This run uses the IHP SG13G2 PDK with a modified .lib file. The gates' delay, capacitance and power values were changed, so the results differ from those of the original IHP SG13G2. The other PDK files (.lef, .gds, wire RC) are unchanged.

File: config.mk
export PLATFORM = ihp-sg13g2
export DESIGN_NAME = fenotipo_carregador
export DESIGN_NICKNAME = d
export VERILOG_FILES = /design/src/rtl/genetico_pkg.sv /design/src/rtl/fenotipo_desempacota.sv /design/src/rtl/fenotipo_carregador.sv
export SDC_FILE = /design/constraint.sdc
export NUM_CORES = 1
export LEC_CHECK = 0
export BUFFER_PORTS_ARGS = -buffer_cell sg13g2_buf_4
export CAP_MARGIN = 20
export CORE_UTILIZATION = 50
export CTS_CLUSTER_DIAMETER = 40
export DETAILED_ROUTE_END_ITERATION = 8
export GPL_ROUTABILITY_DRIVEN = 1
export GPL_TIMING_DRIVEN = 1
export LIB_FILES = /design/modified/sg13g2_stdcell_typ_1p20V_25C.lib
export PLACE_DENSITY_LB_ADDON = 0.08
export SYNTH_ARGS = -nofsm -noshare
export SYNTH_HDL_FRONTEND = slang
export SYNTH_SLANG_ARGS = --single-unit
File: constraint.sdc
create_clock -name clk -period 1.7 [get_ports clk]
set_clock_uncertainty 0.15 [all_clocks]
set_input_delay 0.17 -clock clk [delete_from_list [all_inputs] [get_ports clk]]
set_output_delay 0.17 -clock clk [all_outputs]
set_load 0.01 [all_outputs]
File: src/rtl/genetico_pkg.sv
// Shared defaults, chromosome size derivations and loader FSM states for the
// genetic-circuit configuration blocks.
package genetico_pkg;

  localparam int NUM_LES_DEF  = 9;
  localparam int LE_BITS_DEF  = 11;
  localparam int NUM_OUTS_DEF = 1;
  localparam int OUT_BITS_DEF = 4;
  localparam int WORD_W_DEF   = 16;

  function automatic int chromW(input int numLes, input int leBits,
                                input int numOuts, input int outBits);
    return numLes * leBits + numOuts * outBits;
  endfunction

  function automatic int numWords(input int chromBits, input int wordW);
    return (chromBits + wordW - 1) / wordW;
  endfunction

  localparam int CHROM_W_DEF = chromW(NUM_LES_DEF, LE_BITS_DEF, NUM_OUTS_DEF, OUT_BITS_DEF);
  localparam int NWORDS_DEF  = numWords(CHROM_W_DEF, WORD_W_DEF);

  typedef enum logic [1:0] {
    ST_IDLE = 2'd0,
    ST_LOAD = 2'd1,
    ST_PEND = 2'd2,
    ST_SWAP = 2'd3
  } state_t;

endpackage

File: src/rtl/fenotipo_desempacota.sv
// Splits the active chromosome into per-LE configuration and output selector
// fields; purely combinational.
module fenotipo_desempacota
  import genetico_pkg::*;
#(
  parameter int NUM_LES  = NUM_LES_DEF,
  parameter int LE_BITS  = LE_BITS_DEF,
  parameter int NUM_OUTS = NUM_OUTS_DEF,
  parameter int OUT_BITS = OUT_BITS_DEF
) (
  input  logic [NUM_LES*LE_BITS+NUM_OUTS*OUT_BITS-1:0] i_active,
  output logic [NUM_LES*LE_BITS-1:0]                   o_confLes,
  output logic [NUM_OUTS*OUT_BITS-1:0]                 o_confOuts
);

  localparam int LES_W = NUM_LES * LE_BITS;
  localparam int OUTS_W = NUM_OUTS * OUT_BITS;

  assign o_confLes  = i_active[LES_W-1:0];
  assign o_confOuts = i_active[LES_W +: OUTS_W];

endmodule

File: src/rtl/fenotipo_carregador.sv
// Double-buffered chromosome loader: words fill a shadow register, and the
// shadow is promoted to the active configuration only while the circuit is idle.
module fenotipo_carregador
  import genetico_pkg::*;
#(
  parameter int NUM_LES  = NUM_LES_DEF,
  parameter int LE_BITS  = LE_BITS_DEF,
  parameter int NUM_OUTS = NUM_OUTS_DEF,
  parameter int OUT_BITS = OUT_BITS_DEF,
  parameter int WORD_W   = WORD_W_DEF
) (
  input  logic                         clk,
  input  logic                         rst,
  input  logic                         word_valid,
  input  logic [WORD_W-1:0]            word_data,
  input  logic                         word_last,
  output logic                         word_ready,
  input  logic                         processing,
  input  logic                         abort,
  output logic [NUM_LES*LE_BITS-1:0]   conf_les,
  output logic [NUM_OUTS*OUT_BITS-1:0] conf_outs,
  output logic                         conf_valid,
  output logic                         load_done,
  output logic                         load_err
);

  localparam int CHROM_W = chromW(NUM_LES, LE_BITS, NUM_OUTS, OUT_BITS);
  localparam int NWORDS  = numWords(CHROM_W, WORD_W);
  localparam int CNT_W   = (NWORDS > 1) ? $clog2(NWORDS) : 1;

  state_t             r_state;
  logic [CNT_W-1:0]   r_wordCnt;
  logic [CHROM_W-1:0] r_shadow;
  logic [CHROM_W-1:0] r_active;
  logic               r_confValid;
  logic               r_loadDone;
  logic               r_loadErr;

  logic w_xfer;
  logic w_lastIdx;

  assign word_ready = !rst && ((r_state == ST_IDLE) || (r_state == ST_LOAD));
  assign w_xfer     = word_valid && word_ready;
  assign w_lastIdx  = (r_wordCnt == CNT_W'(NWORDS - 1));

  // Bits beyond CHROM_W in the final word have no destination and are dropped.
  always_ff @(posedge clk) begin
    if (rst) begin
      r_state     <= ST_IDLE;
      r_wordCnt   <= '0;
      r_shadow    <= '0;
      r_active    <= '0;
      r_confValid <= 1'b0;
      r_loadDone  <= 1'b0;
      r_loadErr   <= 1'b0;
    end else begin
      r_loadDone <= 1'b0;
      r_loadErr  <= 1'b0;
      case (r_state)
        ST_IDLE, ST_LOAD: begin
          if (abort && (r_state == ST_LOAD)) begin
            r_state   <= ST_IDLE;
            r_wordCnt <= '0;
            r_shadow  <= '0;
          end else if (w_xfer) begin
            for (int b = 0; b < CHROM_W; b++) begin
              if ((b / WORD_W) == int'(r_wordCnt)) r_shadow[b] <= word_data[b % WORD_W];
            end
            if (w_lastIdx && word_last) begin
              r_state   <= ST_PEND;
              r_wordCnt <= '0;
            end else if (w_lastIdx || word_last) begin
              r_state   <= ST_IDLE;
              r_wordCnt <= '0;
              r_shadow  <= '0;
              r_loadErr <= 1'b1;
            end else begin
              r_state   <= ST_LOAD;
              r_wordCnt <= r_wordCnt + 1'b1;
            end
          end
        end
        // A complete chromosome waits here until the circuit stops evaluating.
        ST_PEND: begin
          if (abort) begin
            r_state  <= ST_IDLE;
            r_shadow <= '0;
          end else if (!processing) begin
            r_state <= ST_SWAP;
          end
        end
        ST_SWAP: begin
          r_active    <= r_shadow;
          r_confValid <= 1'b1;
          r_loadDone  <= 1'b1;
          r_state     <= ST_IDLE;
        end
        default: r_state <= ST_IDLE;
      endcase
    end
  end

  assign conf_valid = r_confValid;
  assign load_done  = r_loadDone;
  assign load_err   = r_loadErr;

  fenotipo_desempacota #(
    .NUM_LES (NUM_LES),
    .LE_BITS (LE_BITS),
    .NUM_OUTS(NUM_OUTS),
    .OUT_BITS(OUT_BITS)
  ) uDesempacota (
    .i_active  (r_active),
    .o_confLes (conf_les),
    .o_confOuts(conf_outs)
  );

endmodule
File: ihp-sg13g2_excerpts/config.mk
# From ihp-sg13g2/config.mk (excerpt)
# The design's config.mk overrides what is set with ?=.
export DONT_USE_CELLS += \
sg13g2_lgcp_1 \
sg13g2_sighold \
sg13g2_slgcp_1 \
sg13g2_dfrbp_2
export CORE_MARGIN ?= 17.5
export PLACE_DENSITY ?= 0.65
export MIN_ROUTING_LAYER    ?= Metal2
export MAX_ROUTING_LAYER    ?= Metal5
File: ihp-sg13g2_excerpts/tech.lef
# From ihp-sg13g2/lef/sg13g2_tech.lef (excerpt)
LAYER Metal2
  TYPE ROUTING ;
  DIRECTION VERTICAL ;
  PITCH 0.48 ;
  WIDTH 0.20 ;
END Metal2
LAYER Metal3
  TYPE ROUTING ;
  DIRECTION HORIZONTAL ;
  PITCH 0.42 ;
  WIDTH 0.20 ;
END Metal3
LAYER Metal4
  TYPE ROUTING ;
  DIRECTION VERTICAL ;
  PITCH 0.48 ;
  WIDTH 0.20 ;
END Metal4
LAYER Metal5
  TYPE ROUTING ;
  DIRECTION HORIZONTAL ;
  PITCH 0.42 ;
  WIDTH 0.20 ;
END Metal5
# From ihp-sg13g2/lef/sg13g2_stdcell.lef (excerpt)
SITE CoreSite
  CLASS CORE ;
  SIZE 0.48 BY 3.78 ;
END CoreSite
File: ihp-sg13g2_excerpts/setRC.tcl
# From ihp-sg13g2/setRC.tcl (excerpt)
# Resistance in kohm and capacitance in pF, per um of wire. Final timing uses extracted values instead.
set_layer_rc -layer Metal2 -resistance 2.53519E-03 -capacitance 1.69121E-04
set_layer_rc -layer Metal3 -resistance 1.54329E-03 -capacitance 1.82832E-04
set_layer_rc -layer Metal4 -resistance 6.31424E-04 -capacitance 1.66454E-04
set_layer_rc -layer Metal5 -resistance 6.84051E-04 -capacitance 8.57431E-05
set_wire_rc -signal -resistance 2.07259E-03 -capacitance 1.73072E-04
set_wire_rc -clock -resistance 2.48603E-03 -capacitance 1.44812E-04
File: ihp-sg13g2_excerpts/modified/cells.lib
/* Modified .lib (not the original IHP SG13G2 values) */
/* Excerpt of the modified library that the flow read. Cells: for some kinds of gate, the type with
   the most total area after synthesis (run 1). Some cells of the worst setup path after synthesis
   (run 1) are included. Delay tables are given for some arcs of that path, cut to the rows and
   columns near its slews and loads. Further tables are examples, with their first few index points
   only. Everything else is left out. */
/* /design/modified/sg13g2_stdcell_typ_1p20V_25C.lib (modified) */
library (sg13g2_stdcell_typ_1p20V_25C) {
  delay_model : table_lookup;
  capacitive_load_unit (1,pf);
  leakage_power_unit : "1pW";
  time_unit : "1ns";
  voltage_unit : "1V";
  nom_voltage : 1.2;
  power_lut_template (POWER_7x7ds1) {
    variable_1 : input_transition_time;
    variable_2 : total_output_net_capacitance;
  }
  lu_table_template (TIMING_DELAY_7x7ds1) {
    variable_1 : input_net_transition;
    variable_2 : total_output_net_capacitance;
  }
  power_lut_template (passive_POWER_7x1ds1) {
    variable_1 : input_transition_time;
  }
  cell (sg13g2_a21oi_1) {
    area : 9.072;
    cell_leakage_power : 226.664;
    pin (Y) {
      direction : "output";
      function : "!((A1*A2)+B1)";
      internal_power () {
        related_pin : "B1";
        rise_power (POWER_7x7ds1) {
          index_1 ("0.0186, 0.0966");
          index_2 ("0.001, 0.0234");
          values ( \
            "0.00134492, 0.00161325", \
            "0.00130927, 0.00146401" \
          );
        }
      }
    }
    pin (A1) {
      direction : "input";
      capacitance : 0.00271253;
    }
    pin (A2) {
      direction : "input";
      capacitance : 0.00274454;
    }
    pin (B1) {
      direction : "input";
      capacitance : 0.00259046;
    }
  }
  cell (sg13g2_a21oi_2) {
    area : 14.5152;
    pin (Y) {
      direction : "output";
      function : "!((A1*A2)+B1)";
      timing () {
        related_pin : "A2";
        timing_sense : negative_unate;
        timing_type : combinational;
        cell_fall (TIMING_DELAY_7x7ds1) {
          index_1 ("0.0186, 0.0966, 0.174");
          index_2 ("0.001, 0.0468");
          values ( \
            "0.0545716, 0.184819", \
            "0.0920587, 0.234918", \
            "0.116093, 0.278157" \
          );
        }
      }
    }
    pin (A1) {
      direction : "input";
      capacitance : 0.00523174;
    }
    pin (A2) {
      direction : "input";
      capacitance : 0.00547225;
    }
    pin (B1) {
      direction : "input";
      capacitance : 0.0050761;
    }
  }
  cell (sg13g2_and2_1) {
    area : 9.072;
    cell_leakage_power : 262.835;
    pin (X) {
      direction : "output";
      function : "(A*B)";
      timing () {
        related_pin : "A";
        timing_sense : positive_unate;
        timing_type : combinational;
        cell_rise (TIMING_DELAY_7x7ds1) {
          index_1 ("0.0186, 0.0966");
          index_2 ("0.001, 0.0234");
          values ( \
            "0.0510491, 0.104013", \
            "0.0758351, 0.129549" \
          );
        }
      }
    }
    pin (A) {
      direction : "input";
      capacitance : 0.00188149;
    }
    pin (B) {
      direction : "input";
      capacitance : 0.00187673;
    }
  }
  cell (sg13g2_buf_4) {
    area : 14.5152;
    pin (X) {
      direction : "output";
      function : "A";
      timing () {
        related_pin : "A";
        timing_sense : positive_unate;
        timing_type : combinational;
        cell_fall (TIMING_DELAY_7x7ds1) {
          index_1 ("0.0186, 0.0966");
          index_2 ("0.001, 0.0936, 0.156");
          values ( \
            "0.0586979, 0.119047, 0.152335", \
            "0.0938544, 0.155152, 0.188587" \
          );
        }
      }
    }
    pin (A) {
      direction : "input";
      capacitance : 0.00325789;
    }
  }
  cell (sg13g2_buf_8) {
    area : 23.5872;
    cell_leakage_power : 900.497;
    pin (X) {
      direction : "output";
      function : "A";
      timing () {
        related_pin : "A";
        timing_sense : positive_unate;
        timing_type : combinational;
        cell_rise (TIMING_DELAY_7x7ds1) {
          index_1 ("0.0966, 0.174");
          index_2 ("0.001, 0.1872");
          values ( \
            "0.0880578, 0.157633", \
            "0.111179, 0.182601" \
          );
        }
      }
    }
    pin (A) {
      direction : "input";
      capacitance : 0.00753789;
    }
  }
  cell (sg13g2_dfrbpq_1) {
    area : 48.9888;
    cell_leakage_power : 1245.66;
    pin (Q) {
      direction : "output";
      function : "IQ";
      timing () {
        related_pin : "CLK";
        timing_sense : non_unate;
        timing_type : rising_edge;
        cell_fall (TIMING_DELAY_7x7ds1) {
          index_1 ("0.0186, 0.0966, 0.174");
          index_2 ("0.001, 0.0234, 0.039");
          values ( \
            "0.135771, 0.184024, 0.214483", \
            "0.168867, 0.217231, 0.247811", \
            "0.191116, 0.239454, 0.270001" \
          );
        }
      }
    }
    pin (CLK) {
      direction : "input";
      capacitance : 0.00210496;
      internal_power () {
        rise_power (passive_POWER_7x1ds1) {
          index_1 ("0.0186, 0.0966, 0.174");
          values ( \
            "0.0082851, 0.00799537, 0.00801517" \
          );
        }
      }
    }
    pin (D) {
      direction : "input";
      capacitance : 0.00107891;
    }
    pin (RESET_B) {
      direction : "input";
      capacitance : 0.00386586;
    }
    ff (IQ,IQN) {
      clear : "RESET_B'";
      clocked_on : "CLK";
      next_state : "D";
    }
  }
  cell (sg13g2_inv_1) {
    area : 5.4432;
    cell_leakage_power : 121.596;
    pin (Y) {
      direction : "output";
      function : "!(A)";
      timing () {
        related_pin : "A";
        timing_sense : negative_unate;
        timing_type : combinational;
        cell_rise (TIMING_DELAY_7x7ds1) {
          index_1 ("0.0186, 0.0966");
          index_2 ("0.001, 0.0234");
          values ( \
            "0.0164518, 0.0679175", \
            "0.0318667, 0.101903" \
          );
        }
      }
    }
    pin (A) {
      direction : "input";
      capacitance : 0.00260938;
    }
  }
  cell (sg13g2_mux2_1) {
    area : 18.144;
    cell_leakage_power : 448.337;
    pin (X) {
      direction : "output";
      function : "(!S*A0)+(S*A1)";
      timing () {
        related_pin : "A0";
        timing_sense : positive_unate;
        timing_type : combinational;
        cell_rise (TIMING_DELAY_7x7ds1) {
          index_1 ("0.0186, 0.0966, 0.174");
          index_2 ("0.001, 0.0234, 0.039");
          values ( \
            "0.0902045, 0.170837, 0.221519", \
            "0.130753, 0.211765, 0.262558", \
            "0.158346, 0.240378, 0.291334" \
          );
        }
      }
    }
    pin (A0) {
      direction : "input";
      capacitance : 0.00233566;
    }
    pin (A1) {
      direction : "input";
      capacitance : 0.00242307;
    }
    pin (S) {
      direction : "input";
      capacitance : 0.00424226;
    }
  }
  cell (sg13g2_nand2_1) {
    area : 7.2576;
    cell_leakage_power : 190.927;
    pin (Y) {
      direction : "output";
      function : "!(A*B)";
      internal_power () {
        related_pin : "B";
        rise_power (POWER_7x7ds1) {
          index_1 ("0.0186, 0.0966");
          index_2 ("0.001, 0.0234, 0.039");
          values ( \
            "0.00120843, 0.00129983, 0.00128454", \
            "0.00111393, 0.0012155, 0.00121872" \
          );
        }
      }
    }
    pin (A) {
      direction : "input";
      capacitance : 0.00230874;
    }
    pin (B) {
      direction : "input";
      capacitance : 0.0023825;
    }
  }
  cell (sg13g2_nand3b_1) {
    area : 12.7008;
    pin (Y) {
      direction : "output";
      function : "!(!A_N*B*C)";
      timing () {
        related_pin : "A_N";
        timing_sense : positive_unate;
        timing_type : combinational;
        cell_fall (TIMING_DELAY_7x7ds1) {
          index_1 ("0.0186, 0.0966, 0.174");
          index_2 ("0.001, 0.0234, 0.039");
          values ( \
            "0.0723407, 0.203354, 0.292009", \
            "0.102324, 0.233355, 0.322264", \
            "0.120775, 0.251877, 0.340965" \
          );
        }
      }
    }
    pin (A_N) {
      direction : "input";
      capacitance : 0.00177805;
    }
    pin (B) {
      direction : "input";
      capacitance : 0.00237847;
    }
    pin (C) {
      direction : "input";
      capacitance : 0.00239187;
    }
  }
  cell (sg13g2_nor2_1) {
    area : 7.2576;
    cell_leakage_power : 139.311;
    pin (Y) {
      direction : "output";
      function : "!(A+B)";
      timing () {
        related_pin : "A";
        timing_sense : negative_unate;
        timing_type : combinational;
        cell_rise (TIMING_DELAY_7x7ds1) {
          index_1 ("0.0186, 0.0966, 0.174");
          index_2 ("0.001, 0.0234, 0.039");
          values ( \
            "0.0415284, 0.171188, 0.260069", \
            "0.0649545, 0.202, 0.29118", \
            "0.0776833, 0.228884, 0.319202" \
          );
        }
      }
    }
    pin (A) {
      direction : "input";
      capacitance : 0.00246295;
    }
    pin (B) {
      direction : "input";
      capacitance : 0.00236444;
    }
  }
  cell (sg13g2_o21ai_1) {
    area : 9.072;
    cell_leakage_power : 183.628;
    pin (Y) {
      direction : "output";
      function : "!((A1+A2)*B1)";
      timing () {
        related_pin : "A2";
        timing_sense : negative_unate;
        timing_type : combinational;
        cell_rise (TIMING_DELAY_7x7ds1) {
          index_1 ("0.0186, 0.0966");
          index_2 ("0.001, 0.0234");
          values ( \
            "0.0655019, 0.242328", \
            "0.0984451, 0.282231" \
          );
        }
      }
    }
    pin (A1) {
      direction : "input";
      capacitance : 0.00333783;
    }
    pin (A2) {
      direction : "input";
      capacitance : 0.00330719;
    }
    pin (B1) {
      direction : "input";
      capacitance : 0.00317753;
    }
  }
  cell (sg13g2_or2_1) {
    area : 9.072;
    cell_leakage_power : 164.3;
    pin (X) {
      direction : "output";
      function : "(A+B)";
      timing () {
        related_pin : "A";
        timing_sense : positive_unate;
        timing_type : combinational;
        cell_rise (TIMING_DELAY_7x7ds1) {
          index_1 ("0.0186, 0.0966, 0.174");
          index_2 ("0.001, 0.0234, 0.039");
          values ( \
            "0.042275, 0.0917557, 0.124331", \
            "0.0701478, 0.120021, 0.152636", \
            "0.0881227, 0.138648, 0.171232" \
          );
        }
      }
    }
    pin (A) {
      direction : "input";
      capacitance : 0.00234531;
    }
    pin (B) {
      direction : "input";
      capacitance : 0.00218226;
    }
  }
  cell (sg13g2_tiehi) {
    area : 7.2576;
    cell_leakage_power : 77.8086;
    pin (L_HI) {
      direction : "output";
      function : "1";
    }
  }
  cell (sg13g2_xnor2_1) {
    area : 14.5152;
    cell_leakage_power : 430.435;
    pin (Y) {
      direction : "output";
      function : "!(A^B)";
      timing () {
        related_pin : "B";
        timing_sense : non_unate;
        timing_type : combinational;
        cell_rise (TIMING_DELAY_7x7ds1) {
          index_1 ("0.0186, 0.0966, 0.174");
          index_2 ("0.001, 0.0234");
          values ( \
            "0.056568, 0.216252", \
            "0.0905269, 0.259468", \
            "0.111825, 0.300596" \
          );
        }
      }
    }
    pin (A) {
      direction : "input";
      capacitance : 0.00393525;
    }
    pin (B) {
      direction : "input";
      capacitance : 0.00356182;
    }
  }
}
(results with the modified .lib)
Word level (Yosys, flattened, before mapping):

Cells that the tools add are included.

* reduce and logical (&&, ||, !) cells: 16
* muxes and demuxes: 122
* bitwise gates (word level): 2
* $add $sub $neg: 1
* equal/unequal tests: 13

Operators by type and width (number)
* two-way mux 103 bit: 5
* one-hot mux 103 bit (2 select lines): 1
* two-way mux 1 bit: 106
* == test 3 bit (first input constant): 4
* two-way mux 3 bit: 4
* two-way mux 2 bit: 5
* == test 2 x 3 -> 1 bit (first input constant): 2
* inequality test 3 bit (second input constant): 2
* one-hot mux 2 bit (3 select lines): 1
* OR reduction 5 bit: 1
* == test 2 bit (second input constant): 2
* logical AND 1 bit: 4
* AND reduction 2 bit: 2
* nonzero test 2 bit: 2
* adder 3 x 1 -> 3 bit (second input constant): 1
* == test 3 bit (second input constant): 1
* logical NOT 3 bit: 1
* AND reduction 3 bit: 1
* == test 2 x 1 -> 1 bit (second input constant): 1
* logical NOT 2 bit: 1
* logical OR 1 bit: 2
* inequality test 2 bit (second input constant): 1
* inverter 1 bit: 2
* OR reduction 2 bit: 1
* logical NOT 1 bit: 1

* register bits: 214
* logic and storage cells: 161

Logic depth before layout (Yosys ltp):

Gate-level depths: netlist (run 1).

* word-level depth: 7
* gate-level depth with buffers: 10
* depth with buffers taken out: 5

Cells and area by module:

Synthesis (run 1) repeated with hierarchy kept, for this count alone.

* cells, all modules: 1101
* area, all modules: 18378.0 um^2

Modules (own cells, without submodules)
* fenotipo_carregador: times used 1, sequential area each 10483.6 um^2, cells an instance 998, area an instance 17630.4 um^2
* fenotipo_desempacota: times used 1, sequential area each 0.0 um^2, cells an instance 103, area an instance 747.5 um^2

Least setup slack after synthesis (run 1):

OpenSTA, ideal clock, no wires.

* path type: reg-to-reg
* start: register r_wordCnt[0]
* end: register r_shadow[67]
* period minus slack after synthesis: 1299 ps
* stages on the path, launching flop included: 11
* slack: 401 ps
* arrival time: 1040 ps
* cells stage by stage: dfrbpq_1 buf_16 nand3b_1 buf_4 xnor2_1 a21oi_2 o21ai_1 buf_8 buf_16 buf_16 a21oi_2

* longest elaborated chain between the ends: 7
* elaborated cells on any way between the ends: 10

RTL lines
* start: declaration: line fenotipo_carregador.sv:32 `logic [CNT_W-1:0] r_wordCnt;`
* start signal: assignment: line fenotipo_carregador.sv:79 `r_wordCnt <= r_wordCnt + 1'b1;`
* == test 3 bit (on tied branches): line fenotipo_carregador.sv:67, fenotipo_carregador.sv:44
* two-way mux 1 bit / logical OR 1 bit (equally long branches): line fenotipo_carregador.sv:67, fenotipo_carregador.sv:72
* two-way mux 103 bit: line fenotipo_carregador.sv:72 `end else if (w_lastIdx || word_last) begin`
* two-way mux 103 bit (*): line fenotipo_carregador.sv:69 `if (w_lastIdx && word_last) begin`
* two-way mux 103 bit (*): line fenotipo_carregador.sv:65 `end else if (w_xfer) begin`
* two-way mux 103 bit (*): line fenotipo_carregador.sv:61 `if (abort && (r_state == ST_LOAD)) begin`
* one-hot mux 103 bit (2 select lines) (*): line fenotipo_carregador.sv:59 `case (r_state)`
* end: declaration: line fenotipo_carregador.sv:33 `logic [CHROM_W-1:0] r_shadow;`

Every way passes the cells marked *; elsewhere a longest branch is shown, timed or not. The select of a mux whose other input is x is not followed.
A chain may end at the register's enable or synchronous reset.

Worst setup path in the final report (run 1):

* start: input abort
* end: register r_shadow[89]

* longest elaborated chain between the ends: 3
* elaborated cells on any way between the ends: 6

RTL lines
* start: declaration: line fenotipo_carregador.sv:19 `input logic abort,`
* logical AND 1 bit: line fenotipo_carregador.sv:61
* inequality test 3 bit (no line) / two-way mux 103 bit (equally long branches)
* AND reduction 3 bit (no line) / one-hot mux 103 bit (2 select lines) (equally long branches)

Parallel ways exist; a longest one is shown, timed or not.

Cells and area after synthesis (run 1), for the excerpt's cell types:

Instances and area
* dfrbpq_1: number 214, total area 10483.6 um^2
* nand2_1: number 395, total area 2866.8 um^2
* a21oi_1: number 159, total area 1442.4 um^2
* a21oi_2: number 54, total area 783.8 um^2
* buf_8: number 20, total area 471.7 um^2
* buf_4: number 9, total area 130.6 um^2
* o21ai_1: number 11, total area 99.8 um^2
* nor2_1: number 10, total area 72.6 um^2
* inv_1: number 11, total area 59.9 um^2
* and2_1: number 4, total area 36.3 um^2
* or2_1: number 4, total area 36.3 um^2
* xnor2_1: number 2, total area 29.0 um^2
* nand3b_1: number 2, total area 25.4 um^2
* mux2_1: number 1, total area 18.1 um^2
* tiehi: number 1, total area 7.3 um^2
* types not in the excerpt (16): number 101, total area 1066.8 um^2
* all cells: number 998, total area 17630.4 um^2

Cell delays on the worst setup path before layout (run 1):

OpenSTA, ideal clock, no wires.

* path type: reg-to-reg
* launch clock arrival: 0.0000 ns

Arcs
* dfrbpq_1: arc CLK->Q, edges rise->fall, slew at the input 0.0000 ns, fanout 1, load 0.0148 pF, cell delay 0.1575 ns, arrival at the output 0.1575 ns
* buf_16: arc A->X, edges fall->fall, slew at the input 0.0474 ns, fanout 10, load 0.0224 pF, cell delay 0.0758 ns, arrival at the output 0.2333 ns
* nand3b_1: arc A_N->Y, edges fall->fall, slew at the input 0.0199 ns, fanout 1, load 0.0031 pF, cell delay 0.0852 ns, arrival at the output 0.3186 ns
* buf_4: arc A->X, edges fall->fall, slew at the input 0.0547 ns, fanout 4, load 0.0104 pF, cell delay 0.0812 ns, arrival at the output 0.3997 ns
* xnor2_1: arc B->Y, edges fall->rise, slew at the input 0.0230 ns, fanout 2, load 0.0075 pF, cell delay 0.1048 ns, arrival at the output 0.5045 ns
* a21oi_2: arc A2->Y, edges rise->fall, slew at the input 0.1108 ns, fanout 1, load 0.0031 pF, cell delay 0.1032 ns, arrival at the output 0.6078 ns
* o21ai_1: arc A2->Y, edges fall->rise, slew at the input 0.0530 ns, fanout 1, load 0.0077 pF, cell delay 0.1335 ns, arrival at the output 0.7413 ns
* buf_8: arc A->X, edges rise->rise, slew at the input 0.1287 ns, fanout 7, load 0.0612 pF, cell delay 0.1204 ns, arrival at the output 0.8617 ns
* buf_16: arc A->X, edges rise->rise, slew at the input 0.0448 ns, fanout 10, load 0.0822 pF, cell delay 0.0797 ns, arrival at the output 0.9414 ns
* buf_16: arc A->X, edges rise->rise, slew at the input 0.0331 ns, fanout 10, load 0.0520 pF, cell delay 0.0687 ns, arrival at the output 1.0101 ns
* a21oi_2: arc B1->Y, edges rise->fall, slew at the input 0.0258 ns, fanout 1, load 0.0011 pF, cell delay 0.0294 ns, arrival at the output 1.0395 ns

* arrival time: 1.0395 ns
* required time: 1.4402 ns
* slack: 0.4007 ns

(results with the modified .lib)
==> results of run 1 <==
[cell type report]
class / count / area [um2]
Sequential cell: 214 / 10480
Fill cell: 1667 / 10850
Clock buffer: 78 / 2740
Multi-Input combinational cell: 687 / 5868
Clock inverter: 10 / 76.20
Timing Repair Buffer: 256 / 3045
Inverter: 11 / 59.88
Tie cell: 214 / 1553
[what timing repair did]
item,4_1_cts,5_1_grt
endpoints found under the hold margin,105,0
hold buffers,19,0
setup endpoints to repair,0,30
setup buffers,0,3
[Yosys cell counts (5+ instances only)]
cell | count | share of area
a21oi_2 | 54 | 0.044
dfrbpq_1 | 214 | 0.59
buf_4 | 9 | 0.0074
nand2_1 | 395 | 0.16
nor3_1 | 5 | 0.0026
o21ai_1 | 11 | 0.0057
buf_8 | 20 | 0.027
buf_1 | 44 | 0.018
nand2b_1 | 19 | 0.0098
nor2_1 | 10 | 0.0041
nor2b_1 | 5 | 0.0026
buf_16 | 5 | 0.013
a21oi_1 | 159 | 0.082
inv_1 | 11 | 0.0034
buf_2 | 7 | 0.0036
a21o_1 | 5 | 0.0036
[cell families (layout without fill, tap and decap cells)]
kind of cell	count (synthesis)	in the layout	synth area share
AND/OR/NAND/NOR	451	451	0.1917
AO/OA/AOI/OAI	232	232	0.1376
flip-flops	214	214	0.5946
buffers and inverters	96	355	0.07214
XOR/XNOR	3	3	0.002470
other	1	214	0.0004117
multiplexers	1	1	0.001029
[worst min path at each step]
stage                  startpoint            end  slack [ps]  cells past startpoint
global placement     r_shadow[98]   r_shadow[98]          90                      2
floorplan           r_shadow[100]  r_shadow[100]          80                      2
finish                 processing     r_state[0]          20                      4
detailed placement   r_shadow[98]   r_shadow[98]         100                      2
CTS                           rst   r_wordCnt[1]           2                      3
global route                  rst   r_wordCnt[1]          10                      3
[cells in the final DEF (no fill, tap or decap), types with 2 or more instances in the layout]
cell,instances
nor3_1,5
o21ai_1,11
dfrbpq_1,214
nand2b_1,19
inv_1,11
a21oi_1,159
nand3b_1,2
inv_2,9
nand2_1,395
buf_8,23
or2_1,4
a21oi_2,54
buf_4,129
nor2b_1,5
buf_2,26
tiehi,214
buf_1,89
a22oi_1,2
nand3_1,2
a21o_1,5
xnor2_1,2
and2_1,4
dlygate4sd3_1,19
buf_16,48
nor2_1,10
[flip-flops by register name, indices dropped and copies added, names as in the netlist]
register,cells
conf_valid,1
load_done,1
load_err,1
r_active,103
r_shadow,103
r_state,2
r_wordCnt,3
[worst min-delay path: cells and delay by family]
kind	cells	cell delay, ps
compound gates	1	110
buf+inv	1	60
simple gates	2	70
[metal layers]
metal	vias up	wire, um	GRT usage	share of wire
Metal5	-	0	0	0
Metal4	0	471	0.0006207	0.014
Metal3	59	15950	0.1562	0.46
Metal2	3397	18450	0.2272	0.53
Metal1	4095	-	-	-
[per-stage QoR]
stage,util,setup WS [ps]
3_5_place_dp,0.5959,119.4
2_1_floorplan,-,400.7
3_3_place_gp,0.5959,102.7
6_report,0.6871,93.79
4_1_cts,0.6860,98.01
5_1_grt,0.6871,1.042
[power breakdown]
| group | internal, mW | total [mW] | switching (mW) |
|---|---|---|---|
| combinational | 0.0895 | 0.300 | 0.210 |
| sequential | 5.15 | 5.16 | 0.00950 |
| clock | 4.01 | 5.72 | 1.72 |
==> flow_summary.ini, run 1 <==
[run_status]
status = completed

[route]
drtIter0Drc = 337
drt-vias-per-instance = 5.137
ant_nets = 0
drc_errors = 0
drt_wl_total_um = 34880
drt_pass1_iterations = 4
vias = 7551
wl_per_cell_um = 23.73

[clocking]
cts.clk_slew.worst_paths_ps = 20
clock_latency_ps = 280
cts_buffers = 50
cts_buffer_depth = 3
cts_tree = built
clockRootBuffer = buf_8
htree_levels = 3
cts_resized = 0
clock_sinks = 214

[placed_design]
globalplace.congestion = 0.4906
placed_area_um2 = 20660
dpl.cell_count = 1360
port_buffers = 128
hpwl_um = 25750

[timing]
whs_ps = 18.70
rsz0062_at_grt = false
fin_setup_tns_ps = 0
fin_crit_ps = 1606
setup_violations = 0
fin_crit_sh = 0.9448
drv_fanout = 0
worstMarginPinSlew_ps = 313.6
fmax_ghz = 0.6226
finalMaxSlewViolations = 0
relSlewSlack = 0.8749
hold_violations = 0

[cells_and_area]
n_antenna_cell = 0
final_cell_area_um2 = 23820
drive_gt1_frac = 0.1993
fin_nets = 1456
area.growth.synth_to_final_pct = 35.13
fin_cells = 1470

[worst_setup_path]
worst-path-buf-inv = 3
critPathRequiredTime_ps = 1710
end_kind = register
rrSetupSlack_ps = 150
cpMostUsedCell = a21o_1
slowest_delay_ps = 340
crit_cells = 8
crit_start = abort
worstReg2RegEnd = r_shadow[56]
r2r-start = r_wordCnt[2]
path_class = in2reg
cp_slowest_cell = dlygate4sd3_1
ff2ff_path_depth = 8
critical_path.max_fanout = 8
cpLargestDelayFamily = compound AO/OA/AOI/OAI gates
crit_end = r_shadow[89]
path_cells = dlygate4sd3_1, buf_4, nand2_2, a21o_1, a21o_1, buf_1, nand2_1, a21oi_2
cp-start-kind = primary input
arrival_ps = 1620

[power]
ir_worst_vdd_v = 0.01018
leakage_nw = 1283
cellPowerDensity_nw_per_um2 = 469.3
power_mw = 11.18

[floorplan]
die_area_um2 = 49630
tap_cells = 0
die_h_um = 222.8
rows = 49
ios = 129
die_w_um = 222.8
start_util = 0.5085
core_area_um2 = 34670

[global_routing]
grt_pass1_vias = 8087
grt_max_degree = 9
grt-ovfl-total = 0
track_usage = 0.09429
antenna_found_initial = 0
grt_pass1_wl_um = 54220

[logic_synthesis]
ys_types = 31
syn-instance-count = 998
synth_seq_cells = 214
synth.avg_cell_area_um2 = 17.67
yosys_warnings = 1
yosysSeqAreaShare = 0.5946
synth_flop_cell = dfrbpq_1
synth_area_um2 = 17630

[min_path]
hold_path_class = in2reg

[flow_run]
maxCapViolCount = 0
Power figures use the tool's default switching activity.
==> run 2: changes to the inputs <==
--- a/config.mk
+++ b/config.mk
@@ -13,7 +13,8 @@
 export GPL_ROUTABILITY_DRIVEN = 1
 export GPL_TIMING_DRIVEN = 1
 export LIB_FILES = /design/modified/sg13g2_stdcell_typ_1p20V_25C.lib
-export PLACE_DENSITY_LB_ADDON = 0.08
+export MAX_ROUTING_LAYER = Metal4
+export PLACE_DENSITY = 0.71
 export SYNTH_ARGS = -nofsm -noshare
 export SYNTH_HDL_FRONTEND = slang
 export SYNTH_SLANG_ARGS = --single-unit
(results with the modified .lib)
==> run 2 against run 1 <==
  * Hold slack better by 17 ps
  * Via count up 1.5%
  * Critical path depth unchanged
  * Sequential share of layout area down 0.087 points
  * Global-route usage up 3.5 points
  * Largest power group unchanged
  * Highest routed layer unchanged
==> flow_summary.ini, run 2 (synthesis results as in run 1) <==
[worst_setup_path]
slowest_delay_ps = 350
arrival_ps = 1650
cp-start-kind = primary input
path_cells = dlygate4sd3_1, buf_4, nand2_2, a21o_1, a21o_1, buf_2, nand2_1, a21oi_2
cpMostUsedCell = a21o_1
r2r-start = r_wordCnt[2]
path_class = in2reg
cp_slowest_cell = dlygate4sd3_1
critPathRequiredTime_ps = 1710
end_kind = register
crit_start = abort
critical_path.max_fanout = 8

[timing]
rsz0062_at_grt = false
setup_violations = 0
fmax_ghz = 0.6110
worstMarginPinSlew_ps = 328.0
hold_violations = 0
fin_crit_sh = 0.9627
fin_crit_ps = 1637
fin_setup_tns_ps = 0
drv_fanout = 0
finalMaxSlewViolations = 0
relSlewSlack = 0.8692

[power]
p_seq_frac = 0.464
combPwrFrac = 0.027
power_mw = 11.11
ir_worst_vdd_v = 0.005518
switching_share = 0.1722
p_clk_frac = 0.509
p_int_mw = 9.194
p_switching_mw = 1.913
leakage_nw = 1299
cellPowerDensity_nw_per_um2 = 465.3

[route]
drc_errors = 0
drtIter0Drc = 399
wl_per_cell_um = 23.56
route.metal4.wl_um = 847
vias = 7668
drt-vias-per-instance = 5.188
drt_pass1_iterations = 5
ant_nets = 0
route.metal3.wl_um = 15190
drt_wl_total_um = 34820
wl_metal2_um = 18780

[min_path]
min_from = processing
hold_path_class = in2reg

[clocking]
clock_latency_ps = 280
clockRootBuffer = buf_8
cts_buffers = 50
cts_tree = built
cts_buffer_depth = 3
clock_sinks = 214
cts.clk_slew.worst_paths_ps = 20
htree_levels = 3

[global_routing]
grt-ovfl-total = 0
grt_pass1_vias = 8065
track_usage = 0.1295
grt_max_degree = 9
grt_pass1_wl_um = 54150
antenna_found_initial = 0

[cells_and_area]
layout_common_cells = nand2_1 (395), dfrbpq_1 (214), tiehi (214)
drive_gt1_frac = 0.1969
reg_top3 = r_active (103), r_shadow (103), r_wordCnt (3)
final_common_cell = nand2_1
fin_nets = 1465
area.growth.synth_to_final_pct = 35.40
final_cell_area_um2 = 23870
n_antenna_cell = 0

[floorplan]
tap_cells = 0
core_area_um2 = 34670
die_h_um = 222.8
start_util = 0.5085
die_w_um = 222.8
rows = 49
ios = 129
die_area_um2 = 49630

[placed_design]
globalplace.congestion = 0.6139
hpwl_um = 25510
placed_area_um2 = 20690
port_buffers = 128

[run_status]
status = completed

[flow_run]
maxCapViolCount = 0
run 2: power groups by stage:
stage / sequential [mW] / clock, mW / combinational, mW
finish: 5.16 / 5.65 / 0.301
CTS: 5.16 / 5.71 / 0.290
global route: 5.16 / 5.93 / 0.340
detailed placement: 5.19 / 0 / 0.264
global placement: 5.19 / 0 / 0.262
floorplan: 5.19 / 0 / 0.214
run 2: final cells by class:
cell class / instances / area (um2)
clock inverters: 13 / 105.2
inverters: 11 / 59.88
repair buffers: 265 / 3110
fillers: 1600 / 10800
multi-input cells: 687 / 5871
tie cells: 214 / 1553
flip-flops and latches: 214 / 10480
clock buffers: 74 / 2689
run 2: per-layer routing:
layer,share of wire,vias up,track usage
Metal5,0,-,-
Metal4,0.024,0,0.002571
Metal3,0.44,118,0.1473
Metal2,0.54,3430,0.2340
Metal1,-,4120,-
run 2: timing repair:
| action | CTS | global route |
|---|---|---|
| hold buffers | 20 | 0 |
| endpoints found under the setup margin | 0 | 63 |
| endpoints found under the hold margin | 107 | 0 |
| resized for setup | 0 | 7 |
| setup buffers | 0 | 6 |
run 2: worst max-delay path, delay by kind of cell:
family / cells / cell delay [ps]
buffers and inverters: 3 / 600
AND/OR/NAND/NOR: 2 / 150
AO/OA/AOI/OAI: 3 / 720
run 2: final timing paths:
| check | to | slack (ps) | cells past startpoint |
|---|---|---|---|
| hold / removal | r_state[0] | 40 | 4 |
| hold reg to reg | r_shadow[96] | 110 | 2 |
| setup reg to reg | r_shadow[89] | 140 | 8 |
| setup / recovery | r_shadow[89] | 60 | 8 |
run 2: per-stage QoR:
step	std cells	setup slack [ps]	hold slack (ps)	util
after floorplan	1211	400.7	84.85	-
after global placement	1365	116.7	94.74	0.5967
after detailed placement	1365	51.24	103.2	0.5967
after CTS	1472	2.804	16.38	0.6867
after global routing	1478	3.251	28.18	0.6885
final	1478	63.46	35.41	0.6885
==> run 3: changes to the inputs <==
--- a/config.mk
+++ b/config.mk
@@ -7,14 +7,16 @@
 export LEC_CHECK = 0
 export BUFFER_PORTS_ARGS = -buffer_cell sg13g2_buf_4
 export CAP_MARGIN = 20
-export CORE_UTILIZATION = 50
+export CORE_UTILIZATION = 57
 export CTS_CLUSTER_DIAMETER = 40
 export DETAILED_ROUTE_END_ITERATION = 8
 export GPL_ROUTABILITY_DRIVEN = 1
 export GPL_TIMING_DRIVEN = 1
 export LIB_FILES = /design/modified/sg13g2_stdcell_typ_1p20V_25C.lib
 export MAX_ROUTING_LAYER = Metal4
-export PLACE_DENSITY = 0.71
+export PLACE_DENSITY = 0.79
+export SETUP_SLACK_MARGIN = 0.4
 export SYNTH_ARGS = -nofsm -noshare
 export SYNTH_HDL_FRONTEND = slang
 export SYNTH_SLANG_ARGS = --single-unit
+export TNS_END_PERCENT = 1
(results with the modified .lib)
==> run 3 against run 2 <==
  * Utilization grew 9.8 points
  * Final area up 0.36%
  * Largest cell class unchanged
  * Highest routed layer unchanged
  * Critical path type is now reg2reg
  * Sequential share of layout area fell by 0.13 points
  * Count of clock-buffer cells in the layout decreased by 5
  * Routed wire length up 4.9%
  * Register-to-register slack improved by 120 ps
==> flow_summary.ini, run 3 (synthesis results as in run 1) <==
[clocking]
cts_buffer_depth = 3
cts.clk_slew.worst_paths_ps = 20
clock_sinks = 214
htree_levels = 3
clock_latency_ps = 270
clockRootBuffer = buf_8
cts_buffers = 49
cts_tree = built

[worst_setup_path]
end_kind = register
crit_start = r_wordCnt[0]
arrival_ps = 1430
path_cells = nand3b_1, xnor2_1, a21oi_2, o21ai_1, buf_4, buf_8, buf_4, a21oi_1
critPathRequiredTime_ps = 1690
slowest_delay_ps = 170
r2r-start = r_wordCnt[0]
critical_path.max_fanout = 8
cp_slowest_cell = dfrbpq_2
path_class = reg2reg
cp-start-kind = register
cpMostUsedCell = buf_4

[power]
power_mw = 10.55
leakage_nw = 959.9
ir_worst_vdd_v = 0.008531
cellPowerDensity_nw_per_um2 = 440.1

[global_routing]
track_usage = 0.1490
grt_pass1_vias = 8291
grt_pass1_wl_um = 56350
antenna_found_initial = 0
grt_max_degree = 9
grt-ovfl-total = 0

[timing]
drv_fanout = 0
fmax_ghz = 0.6929
setup_violations = 0
rsz0062_at_grt = true
worstMarginPinSlew_ps = 346.0
finalMaxSlewViolations = 0
fin_crit_sh = 0.8490
relSlewSlack = 0.8620
fin_crit_ps = 1443
hold_violations = 0

[cells_and_area]
fin_nets = 1490
drive_gt1_frac = 0.2071
utilization = 0.7865
final_common_cell = nand2_1
reg_top3 = r_active (103), r_shadow (103), r_wordCnt (3)
layout_common_cells = nand2_1 (394), tiehi (214), dfrbpq_1 (210)
area.growth.synth_to_final_pct = 35.90
n_antenna_cell = 0

[floorplan]
die_w_um = 210.9
core_area_um2 = 30460
die_h_um = 210.9
die_area_um2 = 44470
start_util = 0.5787
tap_cells = 0
ios = 129
rows = 46

[run_status]
status = completed

[flow_run]
maxCapViolCount = 0

[route]
drc_errors = 0
wl_per_cell_um = 24.48
drt-vias-per-instance = 5.312
ant_nets = 0
drtIter0Drc = 449
drt_pass1_iterations = 5
vias = 7925
drt_wl_total_um = 36520

[placed_design]
hpwl_um = 25700
port_buffers = 128
globalplace.congestion = 0.6259

[min_path]
hold_path_class = in2reg
min_from = processing
run 3: cell count changes in the layout (fill, tap and decap cells not counted), moves of 4 or more:
| cell | previous run | this run |
|---|---|---|
| buf_1 | 100 | 105 |
| inv_2 | 10 | 5 |
| dfrbpq_2 | 0 | 4 |
| buf_4 | 131 | 137 |
| dfrbpq_1 | 214 | 210 |
| buf_8 | 21 | 27 |
| buf_2 | 19 | 28 |
| buf_16 | 48 | 43 |
run 3: routing by layer:
metal   GRT usage  vias up  wire [um]  share of wire
Metal1          -     4154          -              -
Metal5          -        -          0              0
Metal2     0.2764     3596      19870           0.54
Metal3     0.1620      175      15450           0.42
Metal4   0.004978        0       1201          0.033
run 3: path summary, 6_finish.rpt:
| path | to | depth (start not counted) | slack [ps] |
|---|---|---|---|
| setup / recovery | r_shadow[41] | 8 | 260 |
| hold / removal | r_state[0] | 4 | 50 |
| setup reg to reg | r_shadow[41] | 8 | 260 |
| hold reg to reg | r_shadow[101] | 2 | 100 |
run 3: per-stage QoR:
step	hold slack (ps)	instances	worst slack (ps)	setup TNS (ps)	cell area, um2
2_1_floorplan	84.85	1211	400.7	0	19180
3_3_place_gp	93.28	1362	8.357	0	20680
3_5_place_dp	98.37	1362	-8.845	-24.39	20680
4_1_cts	22.42	1477	325.0	0	23690
5_1_grt	48.19	1492	247.0	0	23960
6_report	50.21	1492	256.7	0	23960
run 3: where the power goes:
group          internal [mW]  switching [mW]
logic                  0.119           0.227
registers               5.15          0.0108
clock network           3.46            1.58
run 3: what timing repair did:
item                                   4_1_cts  5_1_grt
pin swaps                                   12        8
hold buffers                                20        0
setup endpoints to repair                  116      181
setup buffers                               20       15
gates resized for setup                     30       23
endpoints found under the hold margin      103        0
run 3: worst max-delay path: cells and delay by family (launching register included):
family                 cells  cell delay [ps]
AO/OA/AOI/OAI              3              340
XOR/XNOR                   1              170
buffers and inverters      3              350
flip-flops                 1              170
AND/OR/NAND/NOR            1              120
run 3: layout make-up:
type	count	area, um2
clock buffers	69	2368
fillers	1190	6505
tie cells	214	1553
clock inverters	6	47.17
flip-flops and latches	214	10490
multi-input cells	687	5890
repair buffers	291	3551
inverters	11	59.88
